## src/rtl/train_state.sv

```systemverilog
// train_state: Moore controller arbitrating two trains over one shared track section.
// Four level sensors in, three switch positions and two 2-bit motor codes out.
// Optional build macro TRAINSTATE_SENSOR_SYNC_EN adds a 2-flop sensor synchronizer
// ahead of the next-state logic; without it the sensors feed next-state directly.
//
// state  | meaning
// -------+------------------------------------------------
// ABOUT  | both trains on their outer loops
// AIN    | A in the common section
// BIN    | B in the common section
// ASTOP  | B in the common section, A held at the entry
// BSTOP  | A in the common section, B held at the entry
module train_state (
    input  logic       Clock,
    input  logic       RESET,
    input  logic [4:1] SR,
    output logic [3:1] SW,
    output logic [1:0] DA,
    output logic [1:0] DB
);

    typedef enum logic [2:0] {
        S_ABOUT = 3'b000,
        S_AIN   = 3'b001,
        S_BIN   = 3'b010,
        S_ASTOP = 3'b011,
        S_BSTOP = 3'b100
    } state_t;

    localparam logic [1:0] MOTOR_FWD  = 2'b01;
    localparam logic [1:0] MOTOR_STOP = 2'b00;

    state_t     state_q;
    state_t     state_d;
    logic [4:1] sr_eff;

`ifdef TRAINSTATE_SENSOR_SYNC_EN
    logic [4:1] sr_meta_q;
    logic [4:1] sr_meta_d;
    logic [4:1] sr_sync_q;
    logic [4:1] sr_sync_d;

    // Synchronizer next values: each stage copies the one before it.
    always_comb begin
        sr_meta_d = SR;
        sr_sync_d = sr_meta_q;
    end

    // Two-stage sensor synchronizer, cleared on reset.
    always_ff @(posedge Clock or posedge RESET) begin
        if (RESET) begin
            sr_meta_q <= '0;
            sr_sync_q <= '0;
        end else begin
            sr_meta_q <= sr_meta_d;
            sr_sync_q <= sr_sync_d;
        end
    end

    assign sr_eff = sr_sync_q;
`else
    assign sr_eff = SR;
`endif

    // State register; reset forces ABOUT without waiting for a clock.
    always_ff @(posedge Clock or posedge RESET) begin
        if (RESET) begin
            state_q <= S_ABOUT;
        end else begin
            state_q <= state_d;
        end
    end

    // Next-state logic: exits outrank entries, A outranks B on a tie at ABOUT.
    always_comb begin
        state_d = state_q;
        case (state_q)
            S_ABOUT: begin
                if (sr_eff[1])      state_d = S_AIN;
                else if (sr_eff[2]) state_d = S_BIN;
            end
            S_AIN: begin
                if (sr_eff[4])      state_d = S_ABOUT;
                else if (sr_eff[2]) state_d = S_BSTOP;
            end
            S_BIN: begin
                if (sr_eff[3])      state_d = S_ABOUT;
                else if (sr_eff[1]) state_d = S_ASTOP;
            end
            S_ASTOP: begin
                if (sr_eff[3])      state_d = S_AIN;
            end
            S_BSTOP: begin
                if (sr_eff[4])      state_d = S_BIN;
            end
            default: state_d = S_ABOUT;
        endcase
    end

    // Output decode from the state register only; unused codes look like ABOUT.
    always_comb begin
        SW = 3'b000;
        DA = MOTOR_FWD;
        DB = MOTOR_FWD;
        case (state_q)
            S_BIN: begin
                SW = 3'b011;
            end
            S_ASTOP: begin
                SW = 3'b011;
                DA = MOTOR_STOP;
            end
            S_BSTOP: begin
                DB = MOTOR_STOP;
            end
            default: begin
                SW = 3'b000;
            end
        endcase
    end

endmodule

```

## config.mk

```make
export PLATFORM = ihp-sg13g2
export DESIGN_NAME = train_state
export DESIGN_NICKNAME = d
export VERILOG_FILES = /design/src/rtl/train_state.sv
export SDC_FILE = /design/constraint.sdc
export NUM_CORES = 1
export LEC_CHECK = 0
export ABC_AREA = 1
export BUFFER_PORTS_ARGS = -buffer_cell sg13g2_buf_2
export CAP_MARGIN = 25
export CORE_AREA = 17 17 80 83
export CTS_CLUSTER_SIZE = 7
export DETAILED_ROUTE_END_ITERATION = 16
export DIE_AREA = 0 0 97 100
export PLACE_DENSITY = 0.3
export SLEW_MARGIN = 30
export SYNTH_ARGS = -nofsm -noshare
export SYNTH_HDL_FRONTEND = slang
export SYNTH_SLANG_ARGS = --single-unit
```

## constraint.sdc

```tcl
create_clock -name Clock -period 0.9 [get_ports Clock]
set_input_delay 0.045 -clock Clock [delete_from_list [all_inputs] [get_ports Clock]]
set_output_delay 0.045 -clock Clock [all_outputs]
set_load 0.02 [all_outputs]
```

==> results of run 1 <==
## cell families (layout without fill, tap and decap cells)
group / after synthesis / after routing / synth area share
AOI/OAI and AO/OA: 3 / 3 / 0.0547
buffers and inverters: 12 / 22 / 0.150
DFF: 3 / 3 / 0.296
other: 1 / 3 / 0.0146
and+or+nand+nor: 25 / 25 / 0.485
## worst max-delay path, stage by stage (launching register included)
cell      delay, ps
dfrbpq_1        200
buf_1           100
nor2_1           90
nor2_2           60
nor2_2           90
nand3_1         120
nand2b_2         40
## routing by layer
layer,vias up,share of wire
Metal2,101,0.65
Metal1,151,-
Metal5,-,0
Metal3,2,0.33
Metal4,0,0.014
## power groups by stage
stage                     registers, mW  logic [mW]  clock network, mW
final                             0.305       0.364              0.114
after global routing              0.310       0.404              0.127
after CTS                         0.305       0.370              0.116
after detailed placement          0.307       0.368                  0
after global placement            0.310       0.379                  0
after floorplan                   0.304       0.270                  0
## cell usage in the layout, fill, tap and decap left out
cell type  count
buf_1          1
buf_2         12
dfrbpq_1       3
inv_1          8
inv_2          1
nand2_1        6
nand2_2        4
nand2b_2       2
nand3_1        5
nor2_1         2
nor2_2         6
o21ai_1        3
tielo          3
## synth_stat cells
cell type	n	area share
nor2_2	6	0.13
nand2_1	6	0.088
nand3_1	5	0.091
o21ai_1	3	0.055
inv_2	1	0.015
tielo	1	0.015
buf_1	4	0.058
nand2_2	4	0.088
nand2b_2	2	0.058
nor2_1	2	0.029
inv_1	7	0.077
dfrbpq_1	3	0.30
## how the worst max path moves through the flow
stage	end	cells past startpoint	slack, ps
4_1_cts	state_q[1]	6	90
5_1_grt	state_q[1]	6	20
3_3_place_gp	state_q[0]	7	80
3_5_place_dp	state_q[1]	6	110
6_report	state_q[1]	6	80
2_1_floorplan	state_q[1]	6	120
## final cells by class
class	count	area share
flip-flops and latches	3	0.243
tie cells	3	0.0360
inverters	8	0.0751
multi-input cells	28	0.444
clock buffers	3	0.0450
repair buffers	10	0.147
clock inverters	1	0.00901
==> results.cfg, run 1 <==
[placement]
io_buffers = 9
gp_congestion = 0.451
dp_hpwl_um = 829
dpl_cell_area_um2 = 572
place_inst = 52
place_ws_ps = 110

[route]
dr_wl_metal3_um = 325
wl_per_cell_um = 17.4
wirelength_um = 974
antenna_left = 0
drc = 0
drt-metal2-wl_um = 634
vias = 254
viasPerCell = 4.54
drt_iter0_markers = 40
drt_first_pass_iters = 2
wl_metal4_um = 14

[floorplanning]
taps = 0
num_io_pins = 13
die_height_um = 100
rows = 16
core_area_um2 = 3770
initial_core_util = 0.132
die_w_um = 97
die_area_um2 = 9700

[pwr]
finalPower_mw = 0.783
swShare = 0.396
p_int_mw = 0.473
pwr-share-comb = 0.465
ir_drop_mv = 7.28
seqPwrFrac = 0.389
power_leakage_nw = 199
netSwitchingPower_mw = 0.310
clkPwrFrac = 0.146
power.density_nw_per_um2 = 1300

[min_path]
min_from = SR[4]
worstHoldEndpoint = state_q[2]
min_path_cells = 3
hold_class = input pin to flip-flop

[sta]
final_hold_viol_count = 0
finClkSkew_ps = 6.40
finalWorstSetupSlack_ps = 81.1
layout_min_cycle_time_ps = 819
tightest_slew_ps = 125
rsz0062_at_grt = false
setup_tns_ps = 0
drv_slew = 0
holdWs_ps = 140
drv_fanout = 0
finalSetupViolations = 0
post-route-period-util = 0.910
slew_headroom = 0.950
max_freq_ghz = 1.22

[critical_path]
rrSetupSlack_ps = 80
startpoint_type = flip-flop
critPathLaunch = state_q[0]
end_kind = flip-flop
regToRegEndpoint = state_q[1]
worstSetupPathType = flip-flop to flip-flop
rr_startpoint = state_q[0]
required_ps = 920
cp_data_arrival_time_ps = 840
ff2ff_path_depth = 6
critPathMaxFanout = 4

[clocking]
cts_tree = done
cts_root_buffer = buf_2
htree_levels = 1
numCtsBuffers = 3
clockBufferDepth = 2
cts_resized = 0
hold_buffers = 0
cts_setup_buffers = 0
cts_sinks = 3
clkLatencyLatePin_ps = 140
path_clk_slew_ps = 30

[layout]
post_layout_nonfiller_instances = 56
final_util = 0.160
drive_gt1_frac = 0.446
finalNetCount = 63
top_register = state_q
final_area_um2 = 604
fillerInstances = 286
multi_input_area_um2 = 269
diodes = 0
seq_area_um2 = 147
reg.largest.list = state_q: 3 flops
largest_reg_flops = 3
synthToLayoutAreaGrowth_pct = 21.5

[yosys]
syn_inst = 44
yosys_register_bits = 3
synth_area_um2 = 497
ys_warn_count = 1
ys_seq_area_frac = 0.296
syn_area_per_cell_um2 = 11.3
yosysUniqueCellTypes = 12

[grt]
grt_pass1_vias = 246
gr-usage-all-layers = 0.0148
metal3_usage = 0.0175
antenna_found_initial = 0
grt_overflow = 0
grt_first_pass_wirelength_um = 1480
use_metal2 = 0.0464
grtUsagemetal4 = 0
grt_max_degree = 6
busiest_layer = Metal2

[flow_run]
maxCapViolations = 0

[outcome]
status = finished clean
Power figures use the tool's default switching activity.
==> run 2: changes to the inputs <==
--- a/config.mk
+++ b/config.mk
@@ -12,7 +12,7 @@
 export CTS_CLUSTER_SIZE = 7
 export DETAILED_ROUTE_END_ITERATION = 16
 export DIE_AREA = 0 0 97 100
-export PLACE_DENSITY = 0.3
+export PLACE_DENSITY_LB_ADDON = 0.05
 export SLEW_MARGIN = 30
 export SYNTH_ARGS = -nofsm -noshare
 export SYNTH_HDL_FRONTEND = slang
==> run 2 against run 1 <==
Clock skew shrank 4.6 ps; cell area is the same; register-to-register slack is essentially flat; worst hold slack lost 0.70 ps; highest routed layer is now Metal3.
==> results.cfg, run 2 (synthesis results as in run 1) <==
[layout]
largest_reg_flops = 3
finalNetCount = 63
top_register = state_q
synthToLayoutAreaGrowth_pct = 21.5
diodes = 0
final_common_cell = buf_2
drive_gt1_frac = 0.446
reg.largest.list = state_q: 3 flops
layout_common_cells = buf_2, inv_1, nand2_1, nor2_2, nand3_1

[critical_path]
ff2ff_path_depth = 5
rrSetupSlack_ps = 90
cp_slowest_stage_delay_ps = 240
critPathBufInv = 0
regToRegEndpoint = state_q[1]
critPathMaxFanout = 5
worstSetupPathType = flip-flop to flip-flop
rr_startpoint = state_q[2]
cp_data_arrival_time_ps = 830
critPathTopFamily = simple AND/OR/NAND/NOR gates
crit_slowest_cell = dfrbpq_1
end_kind = flip-flop
required_ps = 920
startpoint_type = flip-flop
cp_cell_sequence = nor2_2, nand2_2, o21ai_1, nand3_1, nand2b_2

[min_path]
hold_class = input pin to flip-flop
min_from = SR[4]
worstHoldEndpoint = state_q[2]
min_path_cells = 3

[clocking]
clkLatencyLatePin_ps = 130
htree_levels = 1
cts_tree = done
cts_sinks = 3
cts_root_buffer = buf_2
clockBufferDepth = 2
hold_buffers = 0
path_clk_slew_ps = 30
numCtsBuffers = 3
cts_resized = 0
cts_setup_buffers = 0

[floorplanning]
core_area_um2 = 3770
num_io_pins = 13
die_height_um = 100
initial_core_util = 0.132
die_area_um2 = 9700
die_w_um = 97
taps = 0
rows = 16

[route]
drt_first_pass_iters = 2
wirelength_um = 1090
antenna_left = 0
viasPerCell = 4.48
drc = 0
vias = 251
wl_per_cell_um = 19.5
drt_iter0_markers = 6

[grt]
grt_max_degree = 6
grt_first_pass_wirelength_um = 1720
grt_overflow = 0
antenna_found_initial = 0
grt_pass1_vias = 280
gr-usage-all-layers = 0.0175

[pwr]
power_leakage_nw = 197
pwr-share-comb = 0.460
swShare = 0.402
p_int_mw = 0.473
ir_drop_mv = 2.31
seqPwrFrac = 0.400
clkPwrFrac = 0.139
netSwitchingPower_mw = 0.318
finalPower_mw = 0.790
power.density_nw_per_um2 = 1310

[sta]
finClkSkew_ps = 1.77
layout_min_cycle_time_ps = 811
slew_headroom = 0.941
final_hold_viol_count = 0
finalWorstSetupSlack_ps = 89.3
setup_tns_ps = 0
tightest_slew_ps = 147
finalSetupViolations = 0
post-route-period-util = 0.901
drv_slew = 0
rsz0062_at_grt = false
drv_fanout = 0
max_freq_ghz = 1.23

[outcome]
status = finished clean

[placement]
place_ws_ps = 84.2
gp_congestion = 0.491
dp_hpwl_um = 956
io_buffers = 9

[flow_run]
maxCapViolations = 0
## run 2: area by class of cell
class,count,area (µm²)
Tie cell,3,21.8
Clock inverter,1,5.44
Sequential cell,3,147
Inverter,8,45.4
Clock buffer,3,27.2
Timing Repair Buffer,10,88.9
Fill cell,296,3170
Multi-Input combinational cell,28,269
## run 2: worst max-delay path by stage
stage / from / end / slack (ps) / depth (start not counted)
5_1_grt: state_q[0] / state_q[0] / 6 / 7
4_1_cts: state_q[0] / state_q[0] / 70 / 8
3_5_place_dp: state_q[0] / state_q[0] / 80 / 8
6_report: state_q[2] / state_q[1] / 90 / 5
2_1_floorplan: state_q[1] / state_q[1] / 120 / 6
3_3_place_gp: state_q[2] / state_q[1] / 30 / 5
## run 2: tightest hold or removal path: cells and delay by family
kind | cells | cell delay [ps]
AND/OR/NAND/NOR | 2 | 130
buffers and inverters | 1 | 60
## run 2: power groups by stage
stage	Clock, mW	Combinational, mW	Sequential, mW
floorplan	0	0.270	0.304
global route	0.125	0.410	0.323
global placement	0	0.380	0.325
CTS	0.114	0.371	0.319
finish	0.110	0.364	0.316
detailed placement	0	0.370	0.321
## run 2: stage by stage
step | utilization | instances | instance area, µm² | hold WS, ps
final | 0.160 | 56 | 604 | 139
after global routing | 0.160 | 56 | 604 | 136
after CTS | 0.160 | 56 | 604 | 141
after detailed placement | 0.151 | 52 | 572 | 285
after global placement | 0.151 | 52 | 572 | 282
after floorplan | - | 46 | 512 | 195
## run 2: routing by layer
layer	up-vias	routed length (µm)	GRT usage
Metal1	150	-	-
Metal2	101	589	0.0453
Metal3	0	504	0.0273
Metal4	0	0	0
Metal5	-	0	0
==> run 3: changes to the inputs <==
--- a/config.mk
+++ b/config.mk
@@ -5,7 +5,6 @@
 export SDC_FILE = /design/constraint.sdc
 export NUM_CORES = 1
 export LEC_CHECK = 0
-export ABC_AREA = 1
 export BUFFER_PORTS_ARGS = -buffer_cell sg13g2_buf_2
 export CAP_MARGIN = 25
 export CORE_AREA = 17 17 80 83
@@ -13,6 +12,7 @@
 export DETAILED_ROUTE_END_ITERATION = 16
 export DIE_AREA = 0 0 97 100
 export PLACE_DENSITY_LB_ADDON = 0.05
+export RECOVER_POWER = 100
 export SLEW_MARGIN = 30
 export SYNTH_ARGS = -nofsm -noshare
 export SYNTH_HDL_FRONTEND = slang
==> constraint.sdc (replaced) <==
create_clock -name Clock -period 0.85 [get_ports Clock]
set_input_delay 0.0425 -clock Clock [delete_from_list [all_inputs] [get_ports Clock]]
set_output_delay 0.0425 -clock Clock [all_outputs]
set_load 0.02 [all_outputs]
==> run 3 against run 2 <==
Power down 17%; die area unchanged; wire length fell by 14%; largest power group is now registers; first-iteration DRC count shrank 50%; critical path depth down 2; final cell count down 30%; sequential cell count did not move; critical path type is now flip-flop to output pin.
==> results.cfg, run 3 <==
[yosys]
syn_inst = 27
yosys-top-cells-area = dfrbpq_1, buf_1, nand3_1
ys.flop_type = dfrbpq_1
yosysUniqueCellTypes = 15
yosys_register_bits = 3
synth_common_cells = buf_1, dfrbpq_1, nand2_1, nand3_1
syn_area_per_cell_um2 = 13.6
synth_area_um2 = 368
synth_top_area_frac = 0.399
yosysMostFrequentCell = buf_1
synth_top_area_cell = dfrbpq_1
ys_warn_count = 1
ys_seq_area_frac = 0.399

[layout]
final_common_cell = buf_2
layout_common_cells = buf_2, nand2_1
largest_reg_flops = 3
final_util = 0.123
final_area_um2 = 464
finalNetCount = 46
top_register = state_q
drive_gt1_frac = 0.333
synthToLayoutAreaGrowth_pct = 26.1
reg.largest.list = state_q: 3 flops
diodes = 0

[min_path]
min_from = SR[4]
min_path_cells = 2
hold_class = input pin to flip-flop

[route]
vias = 181
wirelength_um = 942
wl_per_cell_um = 24.2
antenna_left = 0
drt_iter0_markers = 3
drt_first_pass_iters = 2
drc = 0
viasPerCell = 4.64

[critical_path]
rrSetupSlack_ps = 170
end_kind = output pin
cp_data_arrival_time_ps = 710
startpoint_type = flip-flop
ff2ff_path_depth = 4
rr_startpoint = state_q[1]
critPathLaunch = state_q[1]
worstSetupPathType = flip-flop to output pin
critPathMaxFanout = 5
required_ps = 810

[sta]
final_hold_viol_count = 0
drv_slew = 0
finClkSkew_ps = 1.18
layout_min_cycle_time_ps = 756
tightest_slew_ps = 124
setup_tns_ps = 0
holdWs_ps = 49.9
post-route-period-util = 0.890
drv_fanout = 0
slew_headroom = 0.950
max_freq_ghz = 1.32
finalSetupViolations = 0
rsz0062_at_grt = false

[grt]
busiest_layer = Metal2
grt_max_degree = 7
grt_overflow = 0
gr-usage-all-layers = 0.0158
antenna_found_initial = 0
grt_pass1_vias = 199
grtUsagemetal4 = 0
metal3_usage = 0.0186
use_metal2 = 0.0495
grt_first_pass_wirelength_um = 1410

[floorplanning]
num_io_pins = 13
initial_core_util = 0.0976
die_height_um = 100
core_area_um2 = 3770
taps = 0
die_area_um2 = 9700
die_w_um = 97
rows = 16

[placement]
io_buffers = 9
gp_congestion = 0.490
dpl_cell_area_um2 = 435

[clocking]
clkLatencyLatePin_ps = 140
numCtsBuffers = 3
clockBufferDepth = 2
cts_setup_buffers = 0
cts_resized = 0
hold_buffers = 0
cts_sinks = 3
path_clk_slew_ps = 30
htree_levels = 1
cts_tree = done
cts_root_buffer = buf_2

[pwr]
power.density_nw_per_um2 = 1410
ir_drop_mv = 4.75
power_leakage_nw = 203

[flow_run]
maxCapViolations = 0

[outcome]
status = finished clean
## run 3: cell count changes after synthesis, moves of 2 or more
cell     change
nor3_1       +2
inv_1        -5
o21ai_1      -3
nand3_1      -2
nor2_2       -5
nand2_1      -3
nand2_2      -3
## run 3: worst paths after layout
| path | to |
|---|---|
| setup / recovery | DA[0] |
| hold / removal | state_q[2] |
| setup reg to reg | state_q[1] |
| hold reg to reg | state_q[2] |
| max in group asynchronous | state_q[2] |
| min in group asynchronous | state_q[1] |
## run 3: critical path, stage by stage, from the launching register on
cell and delay, ps:
dfrbpq_1 240, nor2b_2 160, nand2_1 60, buf_1 120
## run 3: layout make-up
class	instances	area, µm²
Tie cell	3	21.8
Multi-Input combinational cell	17	167
Timing Repair Buffer	10	85.3
Clock buffer	3	27.2
Fill cell	304	3310
Inverter	2	10.9
Clock inverter	1	5.44
Sequential cell	3	147
## run 3: kinds of logic after synthesis
family	count (synthesis)	share of synthesized area
AND/OR/NAND/NOR	15	0.399
flip-flops	3	0.399
AO/OA/AOI/OAI	1	0.0246
other	1	0.0197
buffers and inverters	6	0.108
multiplexers	1	0.0493
## run 3: where the power goes
part           switching [mW]  internal [mW]  total [mW]
clock                  0.0466         0.0723       0.119
sequential             0.0538          0.269       0.322
combinational           0.119         0.0958       0.215
total                   0.220          0.437       0.657
## run 3: metrics by stage
stage / setup slack (ps) / std cells / power, mW
floorplan: 222 / 29 / 0.476
global placement: 196 / 34 / 0.574
detailed placement: 205 / 34 / 0.558
CTS: 52.1 / 38 / 0.678
global route: 29.6 / 39 / 0.710
finish: 93.6 / 39 / 0.657
## run 3: routing by layer
metal   vias to the layer above  routed length [µm]
Metal2                       76                 576
Metal1                      105                   -
Metal5                        -                   0
Metal4                        0                   0
Metal3                        0                 366
